This design was run with modified .lib files in place of the original ASAP7 PDK's. Gate delays, capacitances and power were changed (see the excerpt below), so these are not the results of the original ASAP7. The PDK's .lef, .gds and wire RC files are unchanged.

===== src/rtl/rr_arb_8.sv =====
// Round-robin arbiter for 8 requesters.
// Grants one owner with rotating priority and holds it until done, a dropped
// request, or the optional MAX_HOLD limit. One idle cycle separates grants.
module rr_arb_8 #(
   parameter int unsigned MAX_HOLD = 16,
   parameter int unsigned CNT_W    = 5
) (
   input  logic       clk,
   input  logic       rst,
   input  logic [7:0] req,
   input  logic       done,
   output logic [7:0] gnt,
   output logic [2:0] gnt_idx,
   output logic       gnt_valid,
   output logic       timeout
);

   localparam int unsigned N_REQ     = 8;
   localparam int unsigned IDX_W     = 3;
   localparam int unsigned HOLD_LAST = (MAX_HOLD == 0) ? 0 : MAX_HOLD - 1;

   typedef enum logic {
      IDLE  = 1'b0,
      GRANT = 1'b1
   } state_t;

   state_t             state, state_nxt;
   logic [CNT_W-1:0]   cnt, cnt_nxt;
   logic [IDX_W-1:0]   last, last_nxt;
   logic [IDX_W-1:0]   gnt_idx_nxt;
   logic               gnt_valid_nxt;
   logic               timeout_nxt;
   logic [N_REQ-1:0]   gnt_nxt;

   logic [IDX_W-1:0]   pick_c;
   logic               pick_found_c;
   logic [IDX_W-1:0]   scan_c;
   logic               rel_done_c;
   logic               rel_drop_c;
   logic               rel_hold_c;

   // Rotating-priority pick: first set req bit scanning from last+1 around to last.
   always_comb begin
      pick_c       = '0;
      pick_found_c = 1'b0;
      scan_c       = '0;
      for (int unsigned k = 1; k <= N_REQ; k++) begin
         scan_c = last + IDX_W'(k);
         if (!pick_found_c && req[scan_c]) begin
            pick_c       = scan_c;
            pick_found_c = 1'b1;
         end
      end
   end

   // Release causes for the current owner; hold limit only applies when enabled.
   always_comb begin
      rel_done_c = done;
      rel_drop_c = !req[gnt_idx];
      rel_hold_c = (MAX_HOLD != 0) && (cnt == CNT_W'(HOLD_LAST));
   end

   // State register and registered outputs.
   always_ff @(posedge clk) begin
      if (rst) begin
         state     <= IDLE;
         cnt       <= '0;
         last      <= IDX_W'(N_REQ - 1);
         gnt_idx   <= '0;
         gnt_valid <= 1'b0;
         gnt       <= '0;
         timeout   <= 1'b0;
      end else begin
         state     <= state_nxt;
         cnt       <= cnt_nxt;
         last      <= last_nxt;
         gnt_idx   <= gnt_idx_nxt;
         gnt_valid <= gnt_valid_nxt;
         gnt       <= gnt_nxt;
         timeout   <= timeout_nxt;
      end
   end

   // Next-state and next-output logic.
   always_comb begin
      state_nxt     = state;
      cnt_nxt       = cnt;
      last_nxt      = last;
      gnt_idx_nxt   = gnt_idx;
      gnt_valid_nxt = 1'b0;
      timeout_nxt   = 1'b0;

      unique case (state)
         IDLE: begin
            if (pick_found_c) begin
               state_nxt     = GRANT;
               gnt_idx_nxt   = pick_c;
               gnt_valid_nxt = 1'b1;
               cnt_nxt       = '0;
            end
         end
         GRANT: begin
            if (rel_done_c || rel_drop_c || rel_hold_c) begin
               state_nxt   = IDLE;
               last_nxt    = gnt_idx;
               // done or a dropped request outrank the hold limit
               timeout_nxt = rel_hold_c && !rel_done_c && !rel_drop_c;
            end else begin
               gnt_valid_nxt = 1'b1;
               // saturate so an unlimited hold never wraps the counter
               if (cnt != '1) begin
                  cnt_nxt = cnt + CNT_W'(1);
               end
            end
         end
         default: begin
            state_nxt = IDLE;
         end
      endcase

      gnt_nxt = gnt_valid_nxt ? (N_REQ'(1) << gnt_idx_nxt) : '0;
   end

endmodule


===== config.mk =====
export PLATFORM = asap7
export DESIGN_NAME = rr_arb_8
export DESIGN_NICKNAME = d
export VERILOG_FILES = /design/src/rtl/rr_arb_8.sv
export SDC_FILE = /design/constraint.sdc
export NUM_CORES = 1
export LEC_CHECK = 0
export BC_NLDM_LIB_FILES = /design/modified/asap7sc7p5t_AO_RVT_FF_nldm_211120.lib /design/modified/asap7sc7p5t_INVBUF_RVT_FF_nldm_220122.lib /design/modified/asap7sc7p5t_OA_RVT_FF_nldm_211120.lib /design/modified/asap7sc7p5t_SIMPLE_RVT_FF_nldm_211120.lib /design/modified/asap7sc7p5t_SEQ_RVT_FF_nldm_220123.lib
export BUFFER_PORTS_ARGS = -buffer_cell BUFx2_ASAP7_75t_R
export CAP_MARGIN = 20
export CORE_UTILIZATION = 40
export CORNER = BC
export CTS_BUF_LIST = BUFx8_ASAP7_75t_R BUFx16f_ASAP7_75t_R
export CTS_CLUSTER_DIAMETER = 30
export DETAILED_ROUTE_END_ITERATION = 10
export GPL_ROUTABILITY_DRIVEN = 1
export HOLD_SLACK_MARGIN = 10.0
export PLACE_DENSITY = 0.61
export SYNTH_ARGS = -nofsm -noshare
export SYNTH_HDL_FRONTEND = slang
export SYNTH_SLANG_ARGS = --single-unit

===== constraint.sdc =====
# times in ps, capacitances in fF
create_clock -name clk -period 390 [get_ports clk]
set_clock_uncertainty 20 [all_clocks]
set_input_delay 78 -clock clk [delete_from_list [all_inputs] [get_ports clk]]
set_output_delay 78 -clock clk [all_outputs]
set_load 5 [all_outputs]

===== asap7_excerpts/config.mk =====
# Some lines of asap7/config.mk
# The design's config.mk overrides what is set with ?=.
export DONT_USE_CELLS          = *x1p*_ASAP7* *xp*_ASAP7*
export DONT_USE_CELLS          += SDF* ICG*
export MIN_ROUTING_LAYER       ?= M2
export MIN_CLK_ROUTING_LAYER   ?= M4
export MAX_ROUTING_LAYER       ?= M7

===== asap7_excerpts/tech.lef =====
# Some lines of asap7/lef/asap7_tech_1x_201209.lef
LAYER M2
  TYPE ROUTING ;
  DIRECTION HORIZONTAL ;
  WIDTH 0.018 ;
  PITCH 0.045 0.036 ;
END M2
LAYER M3
  TYPE ROUTING ;
  DIRECTION VERTICAL ;
  PITCH 0.036 ;
  WIDTH 0.018 ;
END M3
LAYER M4
  TYPE ROUTING ;
  DIRECTION HORIZONTAL ;
  PITCH 0.048 ;
  WIDTH 0.024 ;
END M4
LAYER M5
  TYPE ROUTING ;
  DIRECTION VERTICAL ;
  PITCH 0.048 ;
  WIDTH 0.024 ;
END M5
LAYER M6
  TYPE ROUTING ;
  DIRECTION HORIZONTAL ;
  PITCH 0.064 ;
  WIDTH 0.032 ;
END M6
LAYER M7
  TYPE ROUTING ;
  DIRECTION VERTICAL ;
  PITCH 0.064 ;
  WIDTH 0.032 ;
  TYPE ROUTING ;
  DIRECTION VERTICAL ;
END M7
# Some lines of asap7/lef/asap7sc7p5t_28_R_1x_220121a.lef
SITE asap7sc7p5t
  CLASS CORE ;
  SIZE 0.054 BY 0.270 ;
END asap7sc7p5t

===== asap7_excerpts/setRC.tcl =====
# Some lines of asap7/setRC.tcl
# kohm/um and fF/um, for estimates until the routed wires are extracted.
set_layer_rc -layer M2 -resistance 4.62311E-02 -capacitance 1.84542E-01
set_layer_rc -layer M3 -resistance 3.63251E-02 -capacitance 1.53955E-01
set_layer_rc -layer M4 -resistance 2.03083E-02 -capacitance 1.89434E-01
set_layer_rc -layer M5 -resistance 1.93005E-02 -capacitance 1.71593E-01
set_layer_rc -layer M6 -resistance 1.18619E-02 -capacitance 1.76146E-01
set_layer_rc -layer M7 -resistance 1.25311E-02 -capacitance 1.47030E-01
set_wire_rc -signal -resistance 3.23151E-02 -capacitance 1.73323E-01
set_wire_rc -clock -resistance 5.13971E-02 -capacitance 1.44549E-01

===== asap7_excerpts/modified/cells.lib =====
/* modified .lib (not the original values) */
/* An excerpt, not the whole library; the values are the modified ones that the flow read. It holds,
   for a selection of cell families, the type with the most total area after synthesis (run 1). It
   also covers part of the worst setup path after layout (run 1). Some of that path's arcs have
   their delay table, with only the index points near the path's slews and loads. Of an arc's
   conditions, only those that set its delay on the path are kept. Further tables are examples, with
   their first few index points only. All files have the units and conditions of the first.
   Everything else is left out. */
/* /design/modified/asap7sc7p5t_AO_RVT_FF_nldm_211120.lib (modified) */
library (asap7sc7p5t_AO_RVT_FF_nldm_211120) {
  delay_model : table_lookup;
  capacitive_load_unit (1,ff);
  leakage_power_unit : "1pW";
  time_unit : "1ps";
  voltage_unit : "1V";
  nom_voltage : 0.77;
  lu_table_template (delay_template_7x7_x1) {
    variable_1 : input_net_transition;
    variable_2 : total_output_net_capacitance;
  }
  cell (AO21x1_ASAP7_75t_R) {
    area : 0.08748;
    leakage_power () {
      value : 70.533;
    }
    pin (Y) {
      direction : output;
      function : "(A1 * A2) + (B)";
      max_capacitance : 46.08;
      timing () {
        related_pin : "A1";
        timing_sense : positive_unate;
        timing_type : combinational;
        cell_fall (delay_template_7x7_x1) {
          index_1 ("10, 20, 40");
          index_2 ("0.72, 1.44, 2.88");
          values ( \
            "18.5845, 21.1601, 25.6298", \
            "21.9786, 24.5753, 29.0534", \
            "26.9445, 29.5996, 34.2062" \
          );
        }
      }
    }
    pin (A1) {
      direction : input;
      capacitance : 0.564207;
    }
    pin (A2) {
      direction : input;
      capacitance : 0.577097;
    }
    pin (B) {
      direction : input;
      capacitance : 0.577361;
    }
  }
}
/* /design/modified/asap7sc7p5t_INVBUF_RVT_FF_nldm_220122.lib (modified) */
library (asap7sc7p5t_INVBUF_RVT_FF_nldm_211120) {
  lu_table_template (delay_template_7x7_x1) {
    variable_1 : input_net_transition;
    variable_2 : total_output_net_capacitance;
  }
  cell (BUFx3_ASAP7_75t_R) {
    area : 0.08748;
    pin (Y) {
      direction : output;
      function : "A";
      max_capacitance : 92.16;
      timing () {
        related_pin : "A";
        timing_sense : positive_unate;
        timing_type : combinational;
        cell_fall (delay_template_7x7_x1) {
          index_1 ("10, 20");
          index_2 ("5.76, 11.52, 23.04");
          values ( \
            "15.0316, 19.0153, 26.5599", \
            "17.5927, 21.587, 29.1255" \
          );
        }
      }
    }
    pin (A) {
      direction : input;
      capacitance : 0.638032;
    }
  }
  cell (BUFx6f_ASAP7_75t_R) {
    area : 0.1458;
    leakage_power () {
      value : 187.87;
    }
    pin (Y) {
      direction : output;
      function : "A";
      max_capacitance : 184.32;
    }
    pin (A) {
      direction : input;
      capacitance : 1.22651;
    }
  }
  cell (INVx1_ASAP7_75t_R) {
    area : 0.04374;
    leakage_power () {
      value : 38.8133;
    }
    pin (Y) {
      direction : output;
      function : "!A";
      max_capacitance : 46.08;
    }
    pin (A) {
      direction : input;
      capacitance : 0.581159;
    }
  }
  cell (INVx2_ASAP7_75t_R) {
    area : 0.05832;
    pin (Y) {
      direction : output;
      function : "!A";
      max_capacitance : 92.16;
      timing () {
        related_pin : "A";
        timing_sense : negative_unate;
        timing_type : combinational;
        cell_fall (delay_template_7x7_x1) {
          index_1 ("40, 80");
          index_2 ("5.76, 11.52, 23.04");
          values ( \
            "20.7653, 30.4925, 46.1641", \
            "26.6561, 39.9524, 59.7025" \
          );
        }
      }
    }
    pin (A) {
      direction : input;
      capacitance : 1.12238;
    }
  }
}
/* /design/modified/asap7sc7p5t_OA_RVT_FF_nldm_211120.lib (modified) */
library (asap7sc7p5t_OA_RVT_FF_nldm_211120) {
  lu_table_template (delay_template_7x7_x1) {
    variable_1 : input_net_transition;
    variable_2 : total_output_net_capacitance;
  }
  power_lut_template (power_template_7x7_x1) {
    variable_1 : input_transition_time;
    variable_2 : total_output_net_capacitance;
  }
  cell (OA211x2_ASAP7_75t_R) {
    area : 0.11664;
    leakage_power () {
      value : 68.1194;
    }
    pin (Y) {
      direction : output;
      function : "(A1 * B * C) + (A2 * B * C)";
      max_capacitance : 92.16;
      timing () {
        related_pin : "C";
        timing_sense : positive_unate;
        timing_type : combinational;
        when : "(A1 * A2 * B)";
        cell_fall (delay_template_7x7_x1) {
          index_1 ("10, 20, 40");
          index_2 ("1.44, 2.88");
          values ( \
            "23.2232, 25.5865", \
            "25.8806, 28.2479", \
            "31.6273, 33.9962" \
          );
        }
      }
      internal_power () {
        related_pin : "C";
        when : "(!A1 * A2 * B)";
        rise_power (power_template_7x7_x1) {
          index_1 ("5, 10, 20");
          index_2 ("1.44, 2.88, 5.76");
          values ( \
            "0.258802, 0.265568, 0.275981", \
            "0.256402, 0.262939, 0.273442", \
            "0.253423, 0.258945, 0.262166" \
          );
        }
      }
    }
    pin (A1) {
      direction : input;
      capacitance : 0.497873;
    }
    pin (A2) {
      direction : input;
      capacitance : 0.524785;
    }
    pin (B) {
      direction : input;
      capacitance : 0.402056;
    }
    pin (C) {
      direction : input;
      capacitance : 0.41148;
    }
  }
}
/* /design/modified/asap7sc7p5t_SIMPLE_RVT_FF_nldm_211120.lib (modified) */
library (asap7sc7p5t_SIMPLE_RVT_FF_nldm_250407) {
  lu_table_template (delay_template_7x7) {
    variable_1 : input_net_transition;
    variable_2 : total_output_net_capacitance;
  }
  power_lut_template (power_template_7x7) {
    variable_1 : input_transition_time;
    variable_2 : total_output_net_capacitance;
  }
  cell (AND2x2_ASAP7_75t_R) {
    area : 0.08748;
    cell_leakage_power : 64.8865;
    leakage_power () {
      value : 64.8865;
    }
    pin (Y) {
      direction : output;
      function : "(A * B)";
      max_capacitance : 92.16;
    }
    pin (A) {
      direction : input;
      capacitance : 0.435456;
    }
    pin (B) {
      direction : input;
      capacitance : 0.444298;
    }
  }
  cell (AND4x1_ASAP7_75t_R) {
    area : 0.10206;
    pin (Y) {
      direction : output;
      function : "(A * B * C * D)";
      max_capacitance : 46.08;
      timing () {
        related_pin : "B";
        timing_sense : positive_unate;
        timing_type : combinational;
        cell_fall (delay_template_7x7) {
          index_1 ("20, 40");
          index_2 ("5.76, 11.52");
          values ( \
            "20.2028, 29.9501", \
            "23.0349, 32.8082" \
          );
        }
      }
    }
    pin (A) {
      direction : input;
      capacitance : 0.506344;
    }
    pin (B) {
      direction : input;
      capacitance : 0.472671;
    }
    pin (C) {
      direction : input;
      capacitance : 0.471325;
    }
    pin (D) {
      direction : input;
      capacitance : 0.485143;
    }
  }
  cell (NAND2x1_ASAP7_75t_R) {
    area : 0.08748;
    cell_leakage_power : 60.6089;
    leakage_power () {
      value : 60.6089;
    }
    pin (Y) {
      direction : output;
      function : "(!A) + (!B)";
      max_capacitance : 46.08;
      timing () {
        related_pin : "A";
        timing_sense : negative_unate;
        timing_type : combinational;
        cell_rise (delay_template_7x7) {
          index_1 ("5, 10, 20");
          index_2 ("0.72, 1.44, 2.88");
          values ( \
            "7.75494, 9.7572, 13.6493", \
            "9.39398, 11.4082, 15.3268", \
            "12.2943, 14.6909, 18.764" \
          );
        }
      }
      internal_power () {
        related_pin : "B";
        rise_power (power_template_7x7) {
          index_1 ("5, 10");
          index_2 ("0.72, 1.44, 2.88");
          values ( \
            "0.372948, 0.407753, 0.439599", \
            "0.340151, 0.370348, 0.405471" \
          );
        }
      }
    }
    pin (A) {
      direction : input;
      capacitance : 0.906343;
    }
    pin (B) {
      direction : input;
      capacitance : 0.907662;
    }
  }
  cell (NOR3x1_ASAP7_75t_R) {
    area : 0.16038;
    cell_leakage_power : 28.1223;
    leakage_power () {
      value : 28.1223;
    }
    pin (Y) {
      direction : output;
      function : "(!A * !B * !C)";
      max_capacitance : 46.08;
      timing () {
        related_pin : "A";
        timing_sense : negative_unate;
        timing_type : combinational;
        cell_rise (delay_template_7x7) {
          index_1 ("20, 40");
          index_2 ("0.72, 1.44");
          values ( \
            "10.6112, 13.5949", \
            "13.0643, 16.8984" \
          );
        }
      }
    }
    pin (A) {
      direction : input;
      capacitance : 1.52134;
    }
    pin (B) {
      direction : input;
      capacitance : 1.48028;
    }
    pin (C) {
      direction : input;
      capacitance : 1.43863;
    }
  }
  cell (OR3x1_ASAP7_75t_R) {
    area : 0.08748;
    cell_leakage_power : 88.0961;
    leakage_power () {
      value : 88.0961;
    }
    pin (Y) {
      direction : output;
      function : "(A) + (B) + (C)";
      max_capacitance : 46.08;
      timing () {
        related_pin : "C";
        timing_sense : positive_unate;
        timing_type : combinational;
        cell_fall (delay_template_7x7) {
          index_1 ("5, 10, 20");
          index_2 ("0.72, 1.44, 2.88, 5.76");
          values ( \
            "23.5002, 26.5551, 31.6237, 40.4072", \
            "24.5527, 27.6063, 32.6736, 41.4635", \
            "26.5789, 29.6185, 34.6881, 43.4857" \
          );
        }
      }
    }
    pin (A) {
      direction : input;
      capacitance : 0.588326;
    }
    pin (B) {
      direction : input;
      capacitance : 0.551868;
    }
    pin (C) {
      direction : input;
      capacitance : 0.581641;
    }
  }
  cell (XNOR2x2_ASAP7_75t_R) {
    area : 0.16038;
    cell_leakage_power : 154.365;
    leakage_power () {
      value : 154.365;
    }
    pin (Y) {
      direction : output;
      function : "(A * B) + (!A * !B)";
      max_capacitance : 92.16;
      timing () {
        related_pin : "A";
        timing_sense : non_unate;
        timing_type : combinational;
        cell_rise (delay_template_7x7) {
          index_1 ("5, 10");
          index_2 ("1.44, 2.88, 5.76");
          values ( \
            "16.5882, 18.4022, 21.6588", \
            "17.5126, 19.3308, 22.5842" \
          );
        }
      }
    }
    pin (A) {
      direction : input;
      capacitance : 0.844147;
    }
    pin (B) {
      direction : input;
      capacitance : 0.791185;
    }
  }
}
/* /design/modified/asap7sc7p5t_SEQ_RVT_FF_nldm_220123.lib (modified) */
library (asap7sc7p5t_SEQ_RVT_FF_nldm_220123) {
  lu_table_template (delay_template_7x7) {
    variable_1 : input_net_transition;
    variable_2 : total_output_net_capacitance;
  }
  power_lut_template (passive_power_template_7x1) {
    variable_1 : input_transition_time;
  }
  cell (DFFHQNx1_ASAP7_75t_R) {
    area : 0.2916;
    leakage_power () {
      value : 161.247;
    }
    pin (QN) {
      direction : output;
      function : "IQN";
      max_capacitance : 46.08;
      timing () {
        related_pin : "CLK";
        timing_sense : non_unate;
        timing_type : rising_edge;
        cell_rise (delay_template_7x7) {
          index_1 ("5, 10, 20");
          index_2 ("5.76, 11.52");
          values ( \
            "44.9351, 58.8188", \
            "46.2921, 60.1872", \
            "48.5363, 62.4188" \
          );
        }
      }
    }
    pin (CLK) {
      direction : input;
      capacitance : 0.391508;
      internal_power () {
        when : "(!D * !QN)";
        fall_power (passive_power_template_7x1) {
          index_1 ("5, 10, 20");
          values ( \
            "1.2117, 1.20192, 1.19321" \
          );
        }
      }
    }
    pin (D) {
      direction : input;
      capacitance : 0.466012;
    }
    ff (IQN,IQNN) {
      clocked_on : "CLK";
      next_state : "!D";
    }
  }
}

The following results are with the modified .lib, not the original.
Yosys cells after proc, flatten, opt, wreduce, memory -nomap -nowiden
Cells that the tools add are included.

word-level totals
  flip-flop bits (word level) = 21
  input bits = 11
  word-level logic and storage cells = 99

cells by class
  add/subtract/negate cells = 8
  magnitude comparators = 9
  equal/unequal tests = 5
  shift operators = 1
  multiplexer cells = 43
  bitwise operators = 3
  reductions and logical operators = 24

operators with widths
  cell                                                                     count
  3-bit by 4-bit < comparator with 1-bit output, second input constant     9
  3-bit two-way mux                                                        10
  1-bit binary-select mux with 3-bit select                                9
  1-bit two-way mux                                                        19
  5-bit two-way mux                                                        3
  3-bit adder, second input constant                                       4
  5-bit case mux with 2 select lines                                       1
  1-bit logical AND                                                        9
  1-bit zero test                                                          9
  1-bit by 3-bit << shifter with 8-bit output, first input constant        1
  3-bit by 2-bit adder with 3-bit output, second input constant            2
  5-bit by 1-bit adder with 5-bit output, second input constant            1
  5-bit by 4-bit == test with 1-bit output, second input constant          1
  5-bit inequality test, second input constant                             1
  2-bit inequality test, second input constant                             2
  3-bit by 1-bit adder with 3-bit output, second input constant            1
  1-bit NOT                                                                3
  3-bit AND reduction                                                      1
  3-bit OR reduction                                                       1
  1-bit logical OR                                                         2
  2-bit by 1-bit inequality test with 1-bit output, second input constant  1
  1-bit case mux with 2 select lines                                       1
  2-bit AND reduction                                                      1
  2-bit OR reduction                                                       1

Logic depth before layout (Yosys ltp)
Gate-level depths: netlist (run 1).

  depth in word-level cells = 29
  depth in mapped cells = 12

Worst setup path after synthesis (run 1)
No wires, ideal clock.

  kind = in2reg
  start point = input port req[7]
  end point = register gnt[0]
  data arrival time = 268.7 ps
  required time = 357.0 ps
  setup slack = 88.3 ps
  stages = 11
  path buffers = 2
  cells stage by stage = NAND2x2 -> OA211x2 -> OR3x1 -> AND4x1 -> BUFx6f -> AO31x2 -> OR3x1 -> AO21x1 -> AO32x1 -> BUFx6f -> NOR3x1

on the way
  longest elaborated chain between the ends = 28
  elaborated cells on any way between the ends = 59

ends and longest elaborated chain
  item                                       RTL line  text
  from (decl)                                10        input logic [7:0] req,
  1-bit binary-select mux with 3-bit select  49        if (!pick_found_c && req[scan_c]) begin
  1-bit two-way mux (implied by the code)    49
  1-bit two-way mux                          49
  1-bit zero test                            49
  1-bit logical AND                          49
  1-bit two-way mux                          49
  1-bit zero test                            49
  1-bit logical AND                          49
  [... 12 more ...]                          -
  1-bit two-way mux                          49
  1-bit zero test                            49
  1-bit logical AND                          49
  1-bit two-way mux                          49
  1-bit two-way mux                          95        if (pick_found_c) begin
  1-bit case mux with 2 select lines         93        unique case (state)
  1-bit NOT (no source line)                 -
  2-bit OR reduction (no source line)        -
  to (signal assigned)                       79        gnt <= gnt_nxt;
  to (decl)                                  12        output logic [7:0] gnt,

Several ways; a longest one is shown, not always the timed one. The select of a mux whose other input is x is not followed.
A chain may end at the register's enable or synchronous reset.

Worst setup path in the final report (run 1)
  start point = register last[0]
  end point = register gnt[1]

on the way
  longest elaborated chain between the ends = 29
  elaborated cells on any way between the ends = 60

ends and longest elaborated chain
  item                                       RTL line  text
  from (decl)                                29        logic [IDX_W-1:0] last, last_nxt;
  from (signal assigned)                     68        last <= IDX_W'(N_REQ - 1);
  from (signal assigned)                     76        last <= last_nxt;
  3-bit by 1-bit adder with 3-bit output     48        scan_c = last + IDX_W'(k);
  1-bit binary-select mux with 3-bit select  49
  1-bit two-way mux (implied by the code)    49
  1-bit two-way mux                          49
  1-bit zero test                            49
  1-bit logical AND                          49
  1-bit two-way mux                          49
  1-bit zero test                            49
  [... 13 more ...]                          -
  1-bit two-way mux                          49
  1-bit zero test                            49
  1-bit logical AND                          49
  1-bit two-way mux                          49
  1-bit two-way mux                          95
  1-bit case mux with 2 select lines         93
  1-bit NOT (no source line)                 -
  2-bit OR reduction (no source line)        -

Several ways; a longest one is shown, not always the timed one. The select of a mux whose other input is x is not followed.

Use of the excerpt's cells after synthesis (run 1)
cells by type
  cell              count  area (um^2)
  DFFHQNx1          21     6.124
  OA211x2           24     2.799
  NAND2x1           22     1.925
  OR3x1             20     1.750
  AO21x1            16     1.400
  INVx1             28     1.225
  NOR3x1            7      1.123
  XNOR2x2           5      0.802
  AND2x2            9      0.787
  BUFx6f            5      0.729
  AND4x1            4      0.408
  BUFx3             2      0.175
  INVx2             3      0.175
  other types (23)  56     7.217
  total             222    26.638

Slew, load and delay along the final worst setup path (run 1)
Extracted parasitics: loads include the wires, and delays are computed at the effective capacitance, not at the whole load.

start of the path
  kind = reg2reg
  launch clock arrival = 27.2 ps

arcs
  cell      timing arc  transitions   input wire delay (ps)  input transition (ps)  fanout  output load (fF)  arc delay (ps)  arrival at the output (ps)
  DFFHQNx1  CLK -> QN   rise -> rise  0.0                    8.7                    14      11.11             58.2            85.5
  INVx2     A -> Y      rise -> fall  0.8                    65.3                   11      7.00              26.5            112.8
  OA211x2   C -> Y      fall -> fall  1.7                    37.3                   2       1.71              31.2            145.6
  OR3x1     C -> Y      fall -> fall  0.3                    9.9                    4       2.70              31.9            177.8
  AND4x1    B -> Y      fall -> fall  0.2                    22.1                   9       6.77              21.7            199.8
  AO31x2    A2 -> Y     fall -> fall  0.8                    27.7                   3       2.09              22.9            223.5
  OR3x1     C -> Y      fall -> fall  0.1                    10.3                   1       0.58              24.0            247.7
  AO21x1    A1 -> Y     fall -> fall  0.0                    10.5                   1       0.53              18.1            265.8
  AO32x1    A3 -> Y     fall -> fall  0.0                    7.3                    1       0.96              27.3            293.1
  BUFx3     A -> Y      fall -> fall  0.1                    11.6                   9       12.48             19.4            312.7
  NOR3x1    A -> Y      fall -> rise  0.9                    21.2                   1       0.54              10.0            323.5

end of the path
  data arrival time = 323.6 ps
  required time = 388.5 ps
  setup slack = 64.9 ps

The following results are with the modified .lib, not the original.
==> run summary, run 1 <==
Floorplanning
- chip width: 10.16 um
- row count: 29
- io pins: 24
- initial cell density of the core: 42.00%
- die footprint: 103.2 sq um
- area of the placeable core: 63.42 sq um
- height of the chip: 10.16 um

Yosys
- Syn Area/Cell: 0.1200 sq um
- synthesis warning total: 1
- number of distinct library cells after synthesis: 36
- total standard cell area after synthesis: 26.64 sq um
- post-synth net total: 233
- primary flip-flop cell chosen by synthesis mapping: DFFHQNx1
- number of storage elements in the synthesis netlist: 21
- number of instances in the synthesized netlist: 222
- fraction of the yosys area taken by sequential cells: 22.99%
- share of flip-flops with an asynchronous set or reset: 0%

Worst setup path
- start-to-end type of the worst setup path: register to register
- arrival time of data at the critical path endpoint: 324 ps
- CP Max Fanout: 14
- data required time at the worst endpoint: 388 ps
- family with the most delay on the worst path: compound AO/OA/AOI/OAI gates
- worst stage delay on the critical path: 58 ps
- cell repeated most along the worst path: OR3x1
- count of buffering cells on the critical path with inverters included: 2
- Slowest-stage cell, CP: DFFHQNx1
- endpoint class of the critical path: register
- startpoint type of the worst setup path: register
- series of cell instances along the critical path: INVx2 -> OA211x2 -> OR3x1 -> AND4x1 -> AO31x2 -> OR3x1 -> AO21x1 -> AO32x1 -> BUFx3 -> NOR3x1

Timing
- fin crit share: 83.36%
- post-route worst hold slack: 27.47 ps
- normalized max-slew margin: 79.56%
- number of failing hold endpoints at the final stage: 0
- final setup violating endpoints: 0
- slew of the pin with the lowest slew margin: 65.41 ps
- top achievable clock speed: 3076 MHz
- max-slew violation count: 0
- final critical-path required period: 325.1 ps
- Total Negative Setup Slacks: 0 ps
- RSZ-0062 raised after global routing: false

Power and ir drop
- LEAKAGE: 16.70 nW
- net switching power of the design: 278.1 uW
- relative contribution of sequential cells to total power: 27.6%
- Switching Share: 36.29%
- worst voltage drop across the vdd grid: 4.208 mV
- power per cell area: 25980 mW/mm^2
- internal cell power: 488.2 uW
- combinational share of power: 64.2%
- Clock power frac: 8.2%

Layout
- net total in the final layout: 252
- final instance count without filler cells: 298
- Util after Layout: 46.51%
- Layout area overhead: 10.73%
- fill cell count: 362
- ratio of cells with drive above 1 in the final layout: 40.83%
- antenna diode count: 0

Global route
- overall global routing resource usage: 6.145%
- largest net degree at the start of global routing: 27
- number of global-route vias before repair: 1775
- total gr overflow: 0
- global-route wire length before repair: 802 um

CTS
- hold-fix buffer count after cts: 0
- PostCTS Resize Cnt: 0
- Root Driver: BUFx8
- worst-case clock buffer depth: 2
- H-Tree Level Count: 1
- clock slew at the register clock pins of the worst setup and hold paths: 9 ps
- setup repair bufs after CTS: 0
- CTS tree: done
- clock latency reported for the late side of the worst-skew pair: 28 ps
- TritonCTS sink count: 21
- Inserted Clock Buffers: 3

Route
- DRC Markers: 0
- count of nets left with antenna violations after detail routing: 0
- routed length per placed instance: 1.631 um
- vias post-DR: 1918
- Vias per Instance: 6.436
- DRT Pass-1 Iters: 2
- detailed router's first-iteration violation count: 51
- post-detailed-routing wire length: 486 um

Placed design
- count of port buffers added during placement: 23
- Detailed Place HPWL: 404.1 um
- placed cells: 294
- weighted congestion reported at the end of routability-driven placement: 0.5120

Min path
- min-delay worst type: register to register

Flow run
- count of maximum capacitance violations: 0

Status
- status: complete, no violations

==> power groups by stage <==
stage | Sequential [mW] | Clock [mW] | Combinational, mW
final | 0.212 | 0.0628 | 0.492
after global routing | 0.213 | 0.0661 | 0.513
after CTS | 0.212 | 0.0633 | 0.494
after detailed placement | 0.216 | 0 | 0.493
after global placement | 0.216 | 0 | 0.494
after floorplan | 0.203 | 0 | 0.483
==> tightest hold or removal path, stage by stage, from the launching register on <==
cell      delay, ps
DFFHQNx1         38
AND2x2           12
AOI211x1          7
==> stage by stage <==
stage / worst slack (ps) / power [mW] / area (sq um)
after floorplan: 88.29 / 0.6861 / 26.64
after global placement: 63.08 / 0.7096 / 28.91
after detailed placement: 62.63 / 0.7090 / 28.91
after CTS: 64.81 / 0.7691 / 29.50
after global routing: 50.82 / 0.7923 / 29.50
final: 64.89 / 0.7663 / 29.50
==> cells in the mapped netlist, types with 3 or more instances <==
library cell,count,area (sq um)
NAND2x2,3,0.4374
AO31x2,4,0.9331
OAI21x1,3,0.3499
AOI21x1,4,0.4666
OR3x1,20,1.750
INVx1,28,1.225
AO21x1,16,1.400
BUFx6f,5,0.7290
NAND2x1,22,1.925
AND2x2,9,0.7873
OA211x2,24,2.799
OA21x2,3,0.3062
NOR3x1,7,1.123
BUFx2,3,0.2187
DFFHQNx1,21,6.124
OR2x2,10,0.8748
AND3x1,4,0.3499
NOR2x1,4,0.3499
XNOR2x2,5,0.8019
AND4x1,4,0.4082
INVx2,3,0.1750
==> worst paths after layout <==
kind	slack, ps	start	to	cells past startpoint
worst min-delay path	27	cnt[0]	cnt[0]	2
worst max-delay path	65	last[0]	gnt[1]	10
worst min register to register	27	cnt[0]	cnt[0]	2
worst max register to register	65	last[0]	gnt[1]	10
==> flip-flops by register name (all words and copies together), names as in the netlist <==
name     cells
gnt          8
cnt          5
gnt_idx      3
last         3
state        1
timeout      1
==> cells by family after synthesis <==
group	count (synthesis)	synth area share (%)
flip-flops	21	22.99
buffers and inverters	44	10.67
XOR/XNOR	6	3.612
AO/OA/AOI/OAI	62	28.57
AND/OR/NAND/NOR	89	34.15
==> layer usage <==
layer	GRT usage (%)	up-vias	routed length, um
M7	0	-	0
M4	2.055	11	36
M2	13.87	1034	199
M5	0.9656	0	9
M3	12.76	68	241
M1	-	805	-
M6	0	0	0
==> cell usage in the layout (no fill, tap or decap), types with 2 or more instances in the layout <==
cell / netlist / layout
AND2x2: 9 / 9
AND3x1: 4 / 4
AND4x1: 4 / 4
AO211x2: 2 / 2
AO21x1: 16 / 16
AO31x2: 4 / 4
AO32x1: 2 / 2
AOI21x1: 4 / 4
BUFx2: 3 / 23
BUFx3: 2 / 3
BUFx8: 0 / 3
DFFHQNx1: 21 / 21
INVx1: 28 / 28
INVx2: 3 / 4
NAND2x1: 22 / 22
NAND2x2: 3 / 3
NOR2x1: 4 / 4
NOR3x1: 7 / 7
NOR3x2: 2 / 2
OA211x2: 24 / 24
OA21x2: 3 / 3
OAI21x1: 3 / 3
OR2x2: 10 / 10
OR3x1: 20 / 20
XNOR2x2: 5 / 5
==> cell type report <==
class,count,area (sq um),area share [%]
inverters,32,1.487,5.042
well taps,58,1.691,5.734
clock inverters,1,0.05832,0.1977
multi-input cells,157,17.67,59.91
flip-flops and latches,21,6.124,20.76
clock buffers,3,0.5249,1.780
repair buffers,26,1.939,6.574
No activity file was read; power rests on OpenSTA's default activity.
==> run 2: changes to the inputs <==
PLACE_DENSITY = 0.63   (was 0.61)
clock period = 266 ps   (was 390 ps; I/O delays follow)
The following results are with the modified .lib, not the original.
==> run summary, run 2 (synthesis results as in run 1) <==
Status
- status: finished with violations
- failing checks: setup timing

Worst setup path
- startpoint type of the worst setup path: register
- arrival time of data at the critical path endpoint: 287 ps, -37 ps
- Worst Reg2Reg Path Length in Cells: 11, +1
- CP Max Fanout: 7, -7
- source of the worst register-to-register timing path: last[1]
- data required time at the worst endpoint: 265 ps, -123 ps
- start-to-end type of the worst setup path: register to register
- endpoint class of the critical path: register
- reg-to-reg critical path endpoint: gnt[0]
- register-to-register setup slack: -22 ps, -87 ps

CTS
- clock slew at the register clock pins of the worst setup and hold paths: 9 ps, about the same
- H-Tree Level Count: 1, unchanged
- CTS tree: done
- clock latency reported for the late side of the worst-skew pair: 27 ps, about the same
- Inserted Clock Buffers: 3, unchanged
- worst-case clock buffer depth: 2, unchanged
- hold-fix buffer count after cts: 0, unchanged
- TritonCTS sink count: 21, unchanged
- Root Driver: BUFx8

Layout
- fill cell count: 369, +1.9%
- highest-count cells in the layout ignoring fill and taps: BUFx3 (54), INVx1 (28), OA211x2 (24), BUFx2 (24), NAND2x1 (21)
- leading registers by flop count: gnt (8), cnt (5)
- register name with the most flops: gnt
- ratio of cells with drive above 1 in the final layout: 52.70%, +12 points
- net total in the final layout: 308, +22%
- max FFs per register: 8, unchanged
- antenna diode count: 0, unchanged
- most frequent standard cell in the layout excluding fill and tap cells: BUFx3
- multi-input gate area in the final layout: 17.73 sq um, +0.33%
- sequential standard cell area: 6.138 sq um, +0.24%
- post-route cell area: 34.69 sq um, +18%
- Layout area overhead: 30.21%
- final instance count without filler cells: 354, +19%

Timing
- top achievable clock speed: 3475 MHz, +13%
- fin crit share: 108.2%, +25 points
- RSZ-0062 raised after global routing: true
- number of failing hold endpoints at the final stage: 0, unchanged
- final critical-path required period: 287.8 ps, -37.31 ps
- final setup violating endpoints: 14, +14
- Final WS setup: -21.80 ps, -86.69 ps
- max-slew violation count: 0, unchanged
- slew of the pin with the lowest slew margin: 47.00 ps, -18.41 ps
- post-route worst hold slack: 23.37 ps, -4.097 ps
- normalized max-slew margin: 85.31%, +5.8 points

Floorplanning
- area of the placeable core: 63.42 sq um, unchanged
- die footprint: 103.2 sq um, unchanged
- height of the chip: 10.16 um, unchanged
- row count: 29, unchanged
- chip width: 10.16 um, unchanged
- io pins: 24, unchanged
- initial cell density of the core: 42.00%, unchanged

Placed design
- area after detailed placement: 33.43 sq um, +16%
- count of port buffers added during placement: 23, unchanged
- placed cells: 343, +17%
- Detailed Place HPWL: 461.1 um, +14%
- weighted congestion reported at the end of routability-driven placement: 0.5202, +1.6%

Route
- detailed router's first-iteration violation count: 38, -25%
- routed length per placed instance: 1.537 um, -5.8%
- sum of M4 wire segment lengths after detailed routing: 32 um, -11%
- wire length the detailed router placed on M2: 222 um, +12%
- count of nets left with antenna violations after detail routing: 0, unchanged
- detailed-routed wire length on M3: 282 um, +17%
- post-detailed-routing wire length: 544 um, +12%
- Vias per Instance: 6.121, -4.9%
- DRT Pass-1 Iters: 2, unchanged
- vias post-DR: 2167, +13%
- DRC Markers: 0, unchanged

Global route
- number of global-route vias before repair: 2046, +15%
- total gr overflow: 0, unchanged
- global-route wire length before repair: 897 um, +12%
- largest net degree at the start of global routing: 13, -52%
- overall global routing resource usage: 6.725%, +0.58 points

Power and ir drop
- LEAKAGE: 20.39 nW, +22%
- total chip power: 1.343 mW, +75%
- power per cell area: 38730 mW/mm^2, +49%
- worst voltage drop across the vdd grid: 7.720 mV, +83%

Min path
- min-delay worst type: primary input to register
- startpoint of the worst hold path: rst
- number of cells on the worst hold path: 2, unchanged
- terminating pin of the worst hold path: cnt[2]

Flow run
- count of maximum capacitance violations: 0, unchanged

-- run 2: changes by cell type in the layout (fill, tap and decap cells not counted), sizes merged --
cell  before  now
BUF       29   85
-- run 2: how the worst max path moves through the flow --
stage	start	end	slack, ps	cells after the start
after floorplan	last[0]	gnt[0]	-15	11
after global placement	req[1]	gnt[0]	-24	11
after detailed placement	req[7]	gnt[1]	-24	11
after CTS	last[1]	gnt[1]	-15	11
after global routing	last[1]	gnt[1]	-26	11
final	last[1]	gnt[0]	-22	11
-- run 2: per-stage QoR --
step / util [%] / TNS [ps] / worst slack (ps)
after floorplan: - / -103.9 / -14.53
after global placement: 52.71 / -270.1 / -24.00
after detailed placement: 52.71 / -274.7 / -24.34
after CTS: 53.91 / -135.0 / -14.50
after global routing: 54.69 / -292.7 / -26.50
final: 54.69 / -216.8 / -21.80
-- run 2: what timing repair did --
action	CTS	global route
pin swaps	4	5
setup buffers	0	5
endpoints found under the setup margin	14	15
gates resized for setup	2	1
gates cloned	2	0
-- run 2: layout make-up --
cell class	instances	share of cell area, %
clock inverters	1	0.1681
multi-input cells	157	51.11
inverters	32	4.288
clock buffers	3	1.513
well taps	58	4.876
flip-flops and latches	21	17.70
repair buffers	82	20.34
-- run 2: critical path, stage by stage, from the launching register on --
cell	delay, ps
DFFHQNx2	42
BUFx6f	15
NAND2x1	8
OA211x2	23
OR3x1	28
OA211x2	25
AO21x1	22
BUFx3	12
AO211x2	18
AO32x1	32
BUFx3	19
NOR3x1	11
-- run 2: power by group --
part / total (mW) / internal (mW) / switching, mW
registers: 0.303 / 0.281 / 0.0215
logic: 0.948 / 0.551 / 0.397
clock network: 0.0929 / 0.0601 / 0.0328
-- run 2: routing by layer --
metal	share of wire, %	global-route usage, %	up-vias
M7	0	0	-
M6	0	0	0
M5	1.1	0.7137	0
M4	5.9	1.813	11
M3	52	15.02	73
M2	41	14.62	1166
M1	-	-	917
==> run 3: changes to the inputs <==
CORE_UTILIZATION = 53   (was 40)
GPL_ROUTABILITY_DRIVEN = 0   (was 1)
PLACE_DENSITY = 0.79   (was 0.63)
TNS_END_PERCENT = 20   (was unset)
The following results are with the modified .lib, not the original.
==> run summary, run 3 (synthesis results as in run 1) <==
Layout
- antenna diode count: 0, unchanged
- final instance count without filler cells: 348, -1.7%
- highest-count cells in the layout ignoring fill and taps: BUFx3 (53), INVx1 (29), BUFx2 (25)
- max FFs per register: 8, unchanged
- ratio of cells with drive above 1 in the final layout: 52.68%, about the same
- Layout area overhead: 30.92%
- register name with the most flops: gnt
- most frequent standard cell in the layout excluding fill and tap cells: BUFx3
- leading registers by flop count: gnt (8), cnt (5)
- Util after Layout: 73.60%, +19 points
- net total in the final layout: 310, +0.65%

CTS
- clock slew at the register clock pins of the worst setup and hold paths: 9 ps, about the same
- H-Tree Level Count: 1, unchanged
- TritonCTS sink count: 21, unchanged
- Root Driver: BUFx8
- hold-fix buffer count after cts: 0, unchanged
- clock latency reported for the late side of the worst-skew pair: 28 ps, about the same
- worst-case clock buffer depth: 2, unchanged
- Inserted Clock Buffers: 3, unchanged
- CTS tree: done

Placed design
- count of port buffers added during placement: 23, unchanged
- Detailed Place HPWL: 443.2 um, -3.9%
- placed cells: 337, -1.7%

Route
- count of nets left with antenna violations after detail routing: 0, unchanged
- post-detailed-routing wire length: 556 um, +2.2%
- DRC Markers: 0, unchanged
- routed length per placed instance: 1.598 um, +4.0%
- vias post-DR: 2272, +4.8%
- DRT Pass-1 Iters: 4, +2
- detailed router's first-iteration violation count: 34, -11%
- Vias per Instance: 6.529, +6.7%

Worst setup path
- start-to-end type of the worst setup path: register to register
- endpoint class of the critical path: register
- startpoint type of the worst setup path: register
- arrival time of data at the critical path endpoint: 286 ps, about the same
- CP Max Fanout: 7, unchanged
- data required time at the worst endpoint: 265 ps, about the same

Timing
- final critical-path required period: 286.5 ps, -1.260 ps
- top achievable clock speed: 3490 MHz, +0.44%
- Final WS setup: -20.54 ps, +1.260 ps
- final setup violating endpoints: 15, +1
- slew of the pin with the lowest slew margin: 50.13 ps, +3.131 ps
- normalized max-slew margin: 84.34%, -0.98 points
- fin crit share: 107.7%, -0.47 points
- number of failing hold endpoints at the final stage: 0, unchanged
- RSZ-0062 raised after global routing: true
- max-slew violation count: 0, unchanged

Global route
- largest net degree at the start of global routing: 12, -1
- number of global-route vias before repair: 2169, +6.0%
- overall global routing resource usage: 9.146%, +2.4 points
- global-route wire length before repair: 935 um, +4.2%
- total gr overflow: 0, unchanged

Power and ir drop
- total chip power: 1.363 mW, +1.5%
- LEAKAGE: 20.72 nW, +1.6%
- Clock power frac: 6.8%, about the same
- relative contribution of sequential cells to total power: 22.0%, -0.5 points
- worst voltage drop across the vdd grid: 8.889 mV, +15%
- power per cell area: 39090 mW/mm^2, +0.94%
- net switching power of the design: 460.1 uW, +1.9%
- Switching Share: 33.75%, +0.15 points
- internal cell power: 903.2 uW, +1.3%
- combinational share of power: 71.2%, +0.6 points

Floorplanning
- area of the placeable core: 47.39 sq um, -25%
- row count: 25, -14%
- height of the chip: 9.089 um, -11%
- io pins: 24, unchanged
- chip width: 9.089 um, -11%
- initial cell density of the core: 56.22%, +14 points
- die footprint: 82.61 sq um, -20%

Status
- status: finished with violations
- failing checks: setup timing

Min path
- min-delay worst type: primary input to register

Flow run
- count of maximum capacitance violations: 0, unchanged

## run 3: per-stage QoR
step | hold slack [ps] | area [sq um] | TNS [ps] | worst slack (ps)
finish | 22.97 | 34.88 | -192.9 | -20.54
global route | 22.85 | 34.88 | -270.2 | -25.11
CTS | 23.49 | 34.82 | -135.4 | -15.97
detailed placement | 27.80 | 33.49 | -313.6 | -28.42
global placement | 27.07 | 33.49 | -296.9 | -27.53
floorplan | 25.30 | 26.70 | -105.3 | -14.80
## run 3: layer usage
metal  vias up  track usage [%]  routed length, um
M2        1206            19.60                204
M7           -                0                  0
M4          21            2.534                 49
M5           0            1.894                 15
M1         921                -                  -
M3         124            19.83                287
M6           0                0                  0
## run 3: power groups by stage
stage | clock network, mW | logic (mW) | registers, mW
after floorplan | 0 | 0.710 | 0.298
after global placement | 0 | 0.927 | 0.306
after detailed placement | 0 | 0.932 | 0.306
after CTS | 0.0921 | 0.963 | 0.300
after global routing | 0.0963 | 1.00 | 0.301
final | 0.0927 | 0.971 | 0.300
## run 3: final timing paths
path | from | cells past startpoint | to | slack [ps]
worst min register to register | cnt[0] | 2 | cnt[0] | 28
worst min-delay path | rst | 2 | cnt[2] | 23
worst max register to register | last[1] | 12 | gnt[1] | -21
worst max-delay path | last[1] | 12 | gnt[1] | -21
## run 3: timing repair
action / 4_1_cts / 5_1_grt
cloned: 1 / 0
pin swaps: 12 / 12
gates resized for setup: 2 / 1
setup buffers: 6 / 0
setup endpoints to repair: 15 / 15
## run 3: area by class of cell
| cell class | instances | area [sq um] |
|---|---|---|
| Tap cell | 50 | 1.458 |
| Timing Repair Buffer | 84 | 7.450 |
| Fill cell | 216 | 12.51 |
| Sequential cell | 21 | 6.124 |
| Multi-Input combinational cell | 157 | 17.79 |
| Inverter | 32 | 1.487 |
| Clock inverter | 1 | 0.04374 |
| Clock buffer | 3 | 0.5249 |
## run 3: worst max-delay path, cell delays in order (launching register included)
cell,delay (ps)
DFFHQNx1,33
BUFx6f,13
BUFx12f,12
NAND2x2,6
OA211x2,22
OR3x1,32
AND4x1,14
AO31x2,21
OR3x1,24
AO21x1,18
AO32x1,29
BUFx6f,15
NOR3x1,9
